**config.mk**
```make
export PLATFORM = ihp-sg13g2
export DESIGN_NAME = alu_arbiter
export DESIGN_NICKNAME = d
export VERILOG_FILES = /design/src/rtl/alu_arbiter.sv
export SDC_FILE = /design/constraint.sdc
export NUM_CORES = 1
export LEC_CHECK = 0
export ABC_CLOCK_PERIOD_IN_PS = 3300
export BUFFER_PORTS_ARGS = -buffer_cell sg13g2_buf_4
export CAP_MARGIN = 15
export CORE_MARGIN = 20
export CORE_UTILIZATION = 53
export DETAILED_ROUTE_END_ITERATION = 10
export HOLD_SLACK_MARGIN = 0.06
export PLACE_DENSITY_LB_ADDON = 0.3
export SYNTH_ARGS = -nofsm -noshare
export SYNTH_HDL_FRONTEND = slang
export SYNTH_SLANG_ARGS = --single-unit
```
**constraint.sdc**
```tcl
create_clock -name clk -period 3.3 [get_ports clk]
set_clock_uncertainty 0.05 [all_clocks]
set_input_delay 0.66 -clock clk [delete_from_list [all_inputs] [get_ports clk]]
set_output_delay 0.66 -clock clk [all_outputs]
set_load 0.02 [all_outputs]
```
**src/rtl/alu_arbiter.sv**
```systemverilog
// alu_arbiter: round-robin sharing of one 4-bit ALU among NUM_REQ requesters, with an in-order
// tag FIFO that routes each result back to its issuer. Optional macro: ALU_ARB_PRIO0_EN (requester 0 strict priority).
module alu_arbiter #(
  parameter int NUM_REQ = 4,
  parameter int MAX_OUT = 4
) (
  input  logic                   clk,
  input  logic                   reset,
  input  logic [NUM_REQ-1:0]     req_valid,
  output logic [NUM_REQ-1:0]     req_ready,
  input  logic [4*NUM_REQ-1:0]   req_a,
  input  logic [4*NUM_REQ-1:0]   req_b,
  input  logic [NUM_REQ-1:0]     req_cin,
  input  logic [4*NUM_REQ-1:0]   req_ctl,
  output logic                   alu_valid_in,
  output logic [3:0]             alu_a,
  output logic [3:0]             alu_b,
  output logic                   alu_cin,
  output logic [3:0]             alu_ctl,
  input  logic                   alu_valid_out,
  input  logic [3:0]             alu_res,
  input  logic                   alu_carry,
  input  logic                   alu_zero,
  output logic [NUM_REQ-1:0]     rsp_valid,
  output logic [3:0]             rsp_res,
  output logic                   rsp_carry,
  output logic                   rsp_zero,
  output logic                   busy,
  output logic                   err_orphan
);

  localparam int TAG_W = (NUM_REQ > 1) ? $clog2(NUM_REQ) : 1;
  localparam int PTR_W = (MAX_OUT > 1) ? $clog2(MAX_OUT) : 1;
  localparam int CNT_W = $clog2(MAX_OUT + 1);

  logic [TAG_W-1:0] rr_ptr;
  logic [PTR_W-1:0] wr_ptr;
  logic [PTR_W-1:0] rd_ptr;
  logic [CNT_W-1:0] count;
  logic [TAG_W-1:0] tag_mem [MAX_OUT];
  logic [TAG_W-1:0] gnt_idx;
  logic             gnt_found;
  logic             full;
  logic             push;
  logic             pop;
  logic             orphan;

  assign full   = (count == CNT_W'(MAX_OUT));
  assign push   = gnt_found;
  assign pop    = alu_valid_out & (count != '0);
  assign orphan = alu_valid_out & (count == '0);
  assign busy   = (count != '0);

  // Grant: first valid requester at or above rr_ptr, wrapping; nothing while the tag FIFO is full.
  always_comb begin
    int idx;
    gnt_found = 1'b0;
    gnt_idx   = '0;
    idx       = 0;
    if (!full) begin
`ifdef ALU_ARB_PRIO0_EN
      if (req_valid[0]) begin
        gnt_found = 1'b1;
        gnt_idx   = '0;
      end
`endif
      for (int k = 0; k < NUM_REQ; k++) begin
        idx = (int'(rr_ptr) + k) % NUM_REQ;
        if (!gnt_found && req_valid[idx]) begin
          gnt_found = 1'b1;
          gnt_idx   = TAG_W'(idx);
        end
      end
    end
  end

  always_comb begin
    req_ready = '0;
    if (gnt_found) req_ready[gnt_idx] = 1'b1;
  end

  always_ff @(posedge clk or negedge reset) begin
    if (!reset) begin
      rr_ptr <= '0;
    end else if (push) begin
`ifdef ALU_ARB_PRIO0_EN
      if (gnt_idx != '0)
        rr_ptr <= (gnt_idx == TAG_W'(NUM_REQ - 1)) ? '0 : gnt_idx + 1'b1;
`else
      rr_ptr <= (gnt_idx == TAG_W'(NUM_REQ - 1)) ? '0 : gnt_idx + 1'b1;
`endif
    end
  end

  // Issue stage: operands of the granted requester drive the ALU one cycle after the handshake.
  always_ff @(posedge clk or negedge reset) begin
    if (!reset) begin
      alu_valid_in <= 1'b0;
      alu_a        <= '0;
      alu_b        <= '0;
      alu_cin      <= 1'b0;
      alu_ctl      <= '0;
    end else begin
      alu_valid_in <= push;
      if (push) begin
        alu_a   <= req_a[4*gnt_idx +: 4];
        alu_b   <= req_b[4*gnt_idx +: 4];
        alu_cin <= req_cin[gnt_idx];
        alu_ctl <= req_ctl[4*gnt_idx +: 4];
      end
    end
  end

  // Tag FIFO: requester IDs in issue order, matched to in-order ALU results.
  always_ff @(posedge clk) begin
    if (push) tag_mem[wr_ptr] <= gnt_idx;
  end

  always_ff @(posedge clk or negedge reset) begin
    if (!reset) begin
      wr_ptr <= '0;
      rd_ptr <= '0;
      count  <= '0;
    end else begin
      if (push) wr_ptr <= (wr_ptr == PTR_W'(MAX_OUT - 1)) ? '0 : wr_ptr + 1'b1;
      if (pop)  rd_ptr <= (rd_ptr == PTR_W'(MAX_OUT - 1)) ? '0 : rd_ptr + 1'b1;
      case ({push, pop})
        2'b10:   count <= count + 1'b1;
        2'b01:   count <= count - 1'b1;
        default: count <= count;
      endcase
    end
  end

  always_ff @(posedge clk or negedge reset) begin
    if (!reset)      err_orphan <= 1'b0;
    else if (orphan) err_orphan <= 1'b1;
  end

  // Response path: combinational from the ALU, strobing the requester at the FIFO head.
  always_comb begin
    rsp_valid = '0;
    if (pop) rsp_valid[tag_mem[rd_ptr]] = 1'b1;
  end

  assign rsp_res   = alu_res;
  assign rsp_carry = alu_carry;
  assign rsp_zero  = alu_zero;

endmodule

```
== Word-level counts from Yosys, hierarchy flattened ==
Memory sizes are Yosys's and may differ from the RTL's.
Cells that the tools add are included.
W data, S select, Z words.

* Bits in latches: 0
* Memories: 1
* Bits in read-only memories: 0
* Word-level logic and storage cells: 93
* Bits in registers: 24
* Input bits: 65
* Output and inout bits: 30
* Bits in writable memories: 8

* Eq/ne operators: 6
* Shifts and indexed selects: 3
* Reductions and logical operators: 14
* Div/mod/pow operators: 0
* Multipliers: 0
* Magnitude comparators: 8
* Add/sub/neg operators: 8
* Multiplexer cells: 38
* Bitwise operators: 5

{| class="wikitable"
|+ Memory list
! memory !! depth !! width !! rd ports !! clocked after Yosys merged registers in !! write ports !! line !! source
|-
| tag_mem || 4 || 2 || 1 || 0 || 1 || 40 || <nowiki>logic [TAG_W-1:0] tag_mem [MAX_OUT];</nowiki>
|}

{| class="wikitable"
|+ Operators by type and width
! cell !! number
|-
| $shiftx A16 B5 Y4 || 3
|-
| $mux W1 || 20
|-
| $mux W2 || 8
|-
| $lt A3 B4 Y1 const B || 3
|-
| $bmux W1 S2 || 5
|-
| $lt A2 B3 Y1 const B || 3
|-
| $add A2 B1 Y2 const B || 4
|-
| $eq A2 B2 Y1 const B || 4
|-
| $mux W4 || 2
|-
| $pmux W3 S2 || 1
|-
| $reduce_or A2 Y1 || 3
|-
| $logic_and A1 B1 Y1 || 5
|-
| $add A2 B2 Y2 const B || 2
|-
| $demux W1 S2 || 2
|-
| $ge A2 B1 Y1 const B || 2
|-
| $add A3 B1 Y3 const B || 1
|-
| $and A1 B1 Y1 const A || 3
|-
| $eq A3 B3 Y1 const B || 1
|-
| $logic_not A1 Y1 || 3
|-
| $logic_not A3 Y1 || 1
|-
| $reduce_bool A3 Y1 || 1
|-
| $sub A3 B1 Y3 const B || 1
|-
| $and A1 B1 Y1 || 2
|-
| $eq A2 B1 Y1 const B || 1
|-
| $reduce_bool A2 Y1 || 1
|}

== Logic depth before layout (Yosys ltp) ==
Gate-level depths: netlist of the first run.

* Depth in word-level cells: 22
* Gate-level depth with buffers: 8
* Mapped depth without buffers: 7

== Worst setup path after synthesis of the first run ==
OpenSTA, ideal clock, no wires.

* Path kind: input port to output port
* From: in req_valid[0]
* To: out req_ready[1]
* Required time: 2.590 ns
* Cell stages on the path: 6
* Slack: 1.190 ns
* Arrival time: 1.400 ns
* Buffers on the path: 2
* Cell sequence: mux2_1 a221oi_1 buf_2 and2_1 buf_2 nor2b_1

* Cells in the longest elaborated chain, start to end: 21
* Elaborated cells on any way between the ends: 36
* Classes of those cells: 2 x order compare; 27 x mux; 7 x reduce/logical

{| class="wikitable"
|+ Ends and longest elaborated chain
! item !! line !! source
|-
| from (decl) || 9 || <nowiki>input logic [NUM_REQ-1:0] req_valid,</nowiki>
|-
| $bmux W1 S2 || 69 || <nowiki>if (!gnt_found && req_valid[idx]) begin</nowiki>
|-
| $mux W1 (not written as such) || 69 ||
|-
| $mux W1 || 69 ||
|-
| $mux W1 || 60 || <nowiki>if (!full) begin</nowiki>
|-
| $logic_not A1 Y1 || 69 ||
|-
| $logic_and A1 B1 Y1 || 69 ||
|-
| $mux W1 || 69 ||
|-
| $mux W1 || 60 ||
|-
| [... 5 more ...] || -- ||
|-
| $logic_and A1 B1 Y1 || 69 ||
|-
| $mux W2 || 69 ||
|-
| $mux W2 || 60 ||
|-
| $lt A2 B3 Y1 (not written as such) / $ge A2 B1 Y1 (equally long branches) || 79 || <nowiki>if (gnt_found) req_ready[gnt_idx] = 1'b1;</nowiki>
|-
| $logic_and A1 B1 Y1 (not written as such) || 79 ||
|-
| $mux W1 (not written as such) || 79 ||
|-
| $demux W1 S2 || 79 ||
|-
| $mux W4 (*) || 79 ||
|-
| to (decl) || 10 || <nowiki>output logic [NUM_REQ-1:0] req_ready,</nowiki>
|}

Every way passes the cells marked *; elsewhere a longest branch is shown, timed or not. The select of a mux whose other input is x is not followed.

== Worst setup path after layout of the first run ==
* From: in req_valid[2]
* To: out req_ready[0]

Same word-level chain as after synthesis.

==> out/results.ini, run 1 <==
[setup_path]
worst_r2r_path_depth=8
worstPathRequired_ns=2.59
startpoint=req_valid[2]
crit_path_start_kind=input pin
cp.arrival_ns=1.66
crit_fanout=8
cp_common_cell=buf_4
cp_slowest_cell=a221oi_1
rr_endpoint=alu_b[1]$_DFFE_PN0P_
critical_path.endpoint_type=output pin
crit_path_max_incr_delay_ns=0.22
rrSetupSlack_ns=1.47
crit_chain=buf_4, nor2b_1, a221oi_1, nand3b_1, buf_1, nand2_2, nor2_1, buf_4
worstSetupPathType=in2out
r2r_start=rr_ptr[1]$_DFFE_PN0P_

[place]
placed_cell_area_um2=4670
io_buffers=82
dp_hpwl_um=6630
gp_congestion=0.5630
placedCellCount=288
pre_cts_ws_ns=0.9427

[timing]
post-route-min-period_ns=2.367
finalSetupViolCount=0
drv_fanout=0
hold_viol=0
rsz0062_at_grt=false
finalWorstSetupSlack_ns=0.9326
timing.slew.headroom_pct=86.04
report.final.slew_viol_count=0
finalSetupTns_ns=0
fin_crit_sh_pct=71.74
max_freq_mhz=422.4
max_slew.worst_pin.slew_ns=0.3500

[clock_tree]
clkLatencyLatePin_ns=0.22
root_buffer=buf_4
clock_path_buffers=2
htreeDepth=3
numCtsBuffers=9
cts_sinks=32
postCtsSetupBuffers=0
clk_pin_slew_worst_paths_ns=0.04
ctsHoldBuffers=0
postCtsResizedCells=0
cts_tree=built

[floorplanning]
coreArea_um2=6133
io_pins=95
die_area_um2=14770
fp-row-count=20
die_y_um=121.5
start_util_pct=57.43
n_tap_cell=0
die-width_um=121.5

[detailed_routing]
ant_nets=0
wl_metal3_um=3453
drt-total-wl_um=7726
drc=0
vias_per_cell=5.428
dr_wl_metal4_um=95
wirelength_metal2_um=4177
wire_per_inst_um=26.01
vias=1612
drt-initial-drc-count=72
drtPass1Iterations=4

[min_path]
worst_hold_path_type=reg2reg
whs_path_depth=1
worstHoldEndpoint=err_orphan$_DFFE_PN0P_
min_from=err_orphan$_DFFE_PN0P_

[finish]
final_cells=297
antenna_cells=0
area_growth_pct=36.32
design_area_um2=4801
post-route-util_pct=78.28
drive_gt1_share_pct=34.34
fin_nets=364

[yosys]
ys_types=29
ys_seq_elements=32
synthTopCellsByArea=dfrbpq_1 45%, mux2_1 16%, nor2_1 7.6%
postSynthCellCount=201
syn_area_per_cell_um2=17.52
yosys.area.top_type=dfrbpq_1
synth_warnings=1
synth_top_area_share_pct=44.52
ys_seq_area_share_pct=44.52
syn_area_um2=3522

[power_and_ir_drop]
power_density_nw_per_um2=387.5
clkPwrFrac_pct=10.0
p_sw_share_pct=29.57
vdd_drop_max_uv=2537
pwr-share-comb_pct=43.1
intPower_uw=1310
p_sw_uw=550.1
power_frac_seq_pct=46.9
p_leak_uw=0.1230

[grt]
overflow=0
grt_first_pass_wirelength_um=11780
grt.total_usage_pct=7.463
grt_pass1_vias=1751
grt_antenna_before_repair=0
grt_max_degree=9

[job]
cap_violations=0

[outcome]
run_status=complete, no violations

cell usage in the layout, fill, tap and decap left out, types with 3 or more instances in the layout:
| cell type | instances |
|---|---|
| nor2_1 | 37 |
| nand2_1 | 12 |
| nor3_2 | 9 |
| a21oi_1 | 5 |
| buf_1 | 13 |
| nor2b_1 | 6 |
| a221oi_1 | 3 |
| nor3_1 | 8 |
| and2_1 | 4 |
| tiehi | 8 |
| inv_1 | 8 |
| dfrbpq_1 | 32 |
| a22oi_1 | 4 |
| xnor2_1 | 7 |
| buf_4 | 91 |
| o21ai_1 | 6 |
| mux2_1 | 32 |
cell usage after synthesis:
cell and instances:
a22oi_1 4, nor3_1 8, mux4_1 2, nor2b_1 6
xnor2_1 7, nand2b_1 1, a21o_1 1, xor2_1 1
mux2_1 32, nand3b_1 1, nor3_2 9, nor4_1 1
and2_1 4, buf_4 1, or2_1 2, nand2_2 1
buf_2 3, a221oi_1 3, a21oi_1 5, buf_1 7
nand2_1 12, buf_8 4, nor2_1 37, o21ai_1 6
inv_2 1, dfrbpq_1 32, inv_1 8, nand3_1 1
tiehi 1
cells by family after synthesis:
family                 share of synthesized area [%]
multiplexers                                   18.65
other                                         0.2061
flip-flops                                     44.52
AO/OA/AOI/OAI                                  5.663
buffers and inverters                          6.749
XOR/XNOR                                       3.297
AND/OR/NAND/NOR                                20.92
metal layers:
layer | global-route usage [%] | vias to the layer above | share of wire (%)
Metal4 | 0.06560 | 0 | 1.2
Metal3 | 11.67 | 23 | 45
Metal2 | 19.02 | 696 | 54
Metal5 | 0 | - | 0
Metal1 | - | 893 | -
state kept, by name, indices dropped and copies added, names as in the netlist:
register and count:
count 3, alu_a 4, alu_cin 1, rr_ptr 2
err_orphan 1, tag_mem 8, rd_ptr 2, alu_ctl 4
wr_ptr 2, alu_b 4, alu_valid_in 1
critical path, delay by kind of cell:
kind	cells	cell delay, ns
buffers and inverters	3	0.35
and+or+nand+nor	4	0.42
AOI/OAI and AO/OA	1	0.22
power by group through the flow:
stage | sequential [uW] | combinational [uW] | clock (uW)
2_1_floorplan | 900 | 521 | 0
3_3_place_gp | 874 | 789 | 0
3_5_place_dp | 879 | 810 | 0
4_1_cts | 876 | 811 | 189
5_1_grt | 892 | 874 | 204
6_report | 873 | 802 | 185
metrics by stage:
step,power (uW),hold WS (ns)
after floorplan,1421,0.2125
after global placement,1663,0.2263
after detailed placement,1689,0.2296
after CTS,1876,0.2415
after global routing,1970,0.2580
final,1860,0.2407
worst max path at each step:
stage,end,cells past startpoint
detailed placement,req_ready[0],8
global placement,req_ready[0],8
global route,req_ready[0],8
finish,req_ready[0],8
floorplan,req_ready[1],6
CTS,req_ready[0],8
cell type report:
cell class	instances	area [um2]
multi-input combinational	144	1709
sequential	32	1568
fill	270	1332
timing repair buffer	95	1285
clock buffer	9	130.6
tie	8	58.06
inverter	9	50.80
(Power assumes the default switching activity.)
==> inputs of run 2 (changes only) <==
--- a/config.mk
+++ b/config.mk
@@ -5,11 +5,11 @@
 export SDC_FILE = /design/constraint.sdc
 export NUM_CORES = 1
 export LEC_CHECK = 0
-export ABC_CLOCK_PERIOD_IN_PS = 3300
+export ABC_CLOCK_PERIOD_IN_PS = 2400
 export BUFFER_PORTS_ARGS = -buffer_cell sg13g2_buf_4
 export CAP_MARGIN = 15
 export CORE_MARGIN = 20
-export CORE_UTILIZATION = 53
+export CORE_UTILIZATION = 49
 export DETAILED_ROUTE_END_ITERATION = 10
 export HOLD_SLACK_MARGIN = 0.06
 export PLACE_DENSITY_LB_ADDON = 0.3
==> constraint.sdc (replaced) <==
create_clock -name clk -period 2.4 [get_ports clk]
set_clock_uncertainty 0.05 [all_clocks]
set_input_delay 0.48 -clock clk [delete_from_list [all_inputs] [get_ports clk]]
set_output_delay 0.48 -clock clk [all_outputs]
set_load 0.02 [all_outputs]
==> run 2 against run 1 <==
  * Sequential power grew 37%
  * Die area grew 5.4%
  * Worst setup slack lost 0.52 ns
  * Via count grew 0.43%
  * Critical path depth shrank 1
  * Utilization shrank 6.7 points
  * Combinational power grew 37%
  * Critical path type unchanged
  * Highest routed layer unchanged
==> out/results.ini, run 2 (same netlist as run 1, synthesis figures left out) <==
[outcome]
run_status=complete, no violations

[detailed_routing]
wire_per_inst_um=26.32
drt-total-wl_um=7818
vias_per_cell=5.451
ant_nets=0
drtPass1Iterations=4
drt-initial-drc-count=73
drc=0
vias=1619

[timing]
post-route-min-period_ns=1.986
rsz0062_at_grt=false
finalSetupViolCount=0
fin_crit_sh_pct=82.74
hold_viol=0
max_freq_mhz=503.6
finalSetupTns_ns=0
max_slew.worst_pin.slew_ns=0.3830
report.final.slew_viol_count=0
timing.slew.headroom_pct=84.72
drv_fanout=0

[floorplanning]
coreArea_um2=6706
start_util_pct=52.52
n_tap_cell=0
die_area_um2=15570
die-width_um=124.8
io_pins=95
fp-row-count=21
die_y_um=124.8

[setup_path]
rr_endpoint=alu_ctl[2]$_DFFE_PN0P_
crit_fanout=7
worst_r2r_path_depth=7
crit_path_start_kind=input pin
critical_path.endpoint_type=output pin
worstSetupPathType=in2out
worstPathRequired_ns=1.87
rrSetupSlack_ns=0.69
r2r_start=rr_ptr[1]$_DFFE_PN0P_
cp.arrival_ns=1.46

[clock_tree]
clock_path_buffers=2
ctsHoldBuffers=0
htreeDepth=3
cts_tree=built
cts_sinks=32
clk_pin_slew_worst_paths_ns=0.03
clkLatencyLatePin_ns=0.22
postCtsSetupBuffers=0
root_buffer=buf_4
postCtsResizedCells=0
numCtsBuffers=9

[place]
placedCellCount=288
io_buffers=82
gp_congestion=0.5847
dp_hpwl_um=6723

[finish]
fin_nets=364
final_common_cell=buf_4
antenna_cells=0
nFillCells=314
final_cells=297
largest_reg_flops=8
drive_gt1_share_pct=34.34
layout_common_cells=91 x buf_4, 37 x nor2_1, 32 x mux2_1, 32 x dfrbpq_1, 13 x buf_1
area_growth_pct=36.32
top_register=tag_mem

[min_path]
min_from=err_orphan$_DFFE_PN0P_
worstHoldEndpoint=err_orphan$_DFFE_PN0P_
worst_hold_path_type=reg2reg
whs_path_depth=1

[grt]
grt.total_usage_pct=7.142
grt_max_degree=9
overflow=0
grt_antenna_before_repair=0
grt_pass1_vias=1718
grt_first_pass_wirelength_um=11990

[power_and_ir_drop]
p_leak_uw=0.1579
power_density_nw_per_um2=532.2
vdd_drop_max_uv=3867

[job]
cap_violations=0

## run 2: cell counts in the layout (fill, tap and decap cells not counted)
Identical to the previous run, type by type.
## run 2: worst max path at each step
stage                       from            to  slack, ns
floorplan           req_valid[0]  req_ready[1]       0.65
global placement    req_valid[2]  req_ready[3]       0.44
detailed placement  req_valid[2]  req_ready[3]       0.42
CTS                 req_valid[2]  req_ready[3]       0.41
global route        req_valid[2]  req_ready[3]       0.35
finish              req_valid[2]  req_ready[3]       0.41
## run 2: report_power, final
part           switching, uW  internal [uW]
Sequential               123           1080
Clock                    119            137
Combinational            512            588
Total                    753           1800
## run 2: metal layers
metal	global-route usage, %	vias up	wire (um)
Metal5	0	-	0
Metal3	10.99	21	3441
Metal2	18.45	711	4326
Metal4	0.06020	0	50
Metal1	-	887	-
## run 2: layout make-up
cell class	count	area (um2)	share of cell area, %
clock buffers	9	130.6	2.721
repair buffers	95	1285	26.76
inverters	9	50.80	1.058
multi-input cells	144	1709	35.60
flip-flops and latches	32	1568	32.65
tie cells	8	58.06	1.209
## run 2: metrics by stage
stage               hold slack (ns)  area, um2  setup slack, ns  utilization [%]  total power [uW]
global route                 0.2615       4801           0.3511            71.59              2705
global placement             0.2288       4670           0.4412            69.64              2295
floorplan                    0.2125       3573           0.6497                -              1953
detailed placement           0.2412       4670           0.4187            69.64              2323
CTS                          0.2513       4801           0.4069            71.59              2581
finish                       0.2438       4801           0.4143            71.59              2555
## run 2: critical path, cell delays in order
cell and delay [ns]:
buf_4 0.07, nor2b_1 0.13, a221oi_1 0.14, nand3b_1 0.23
buf_1 0.19, nor2b_1 0.09, buf_4 0.12
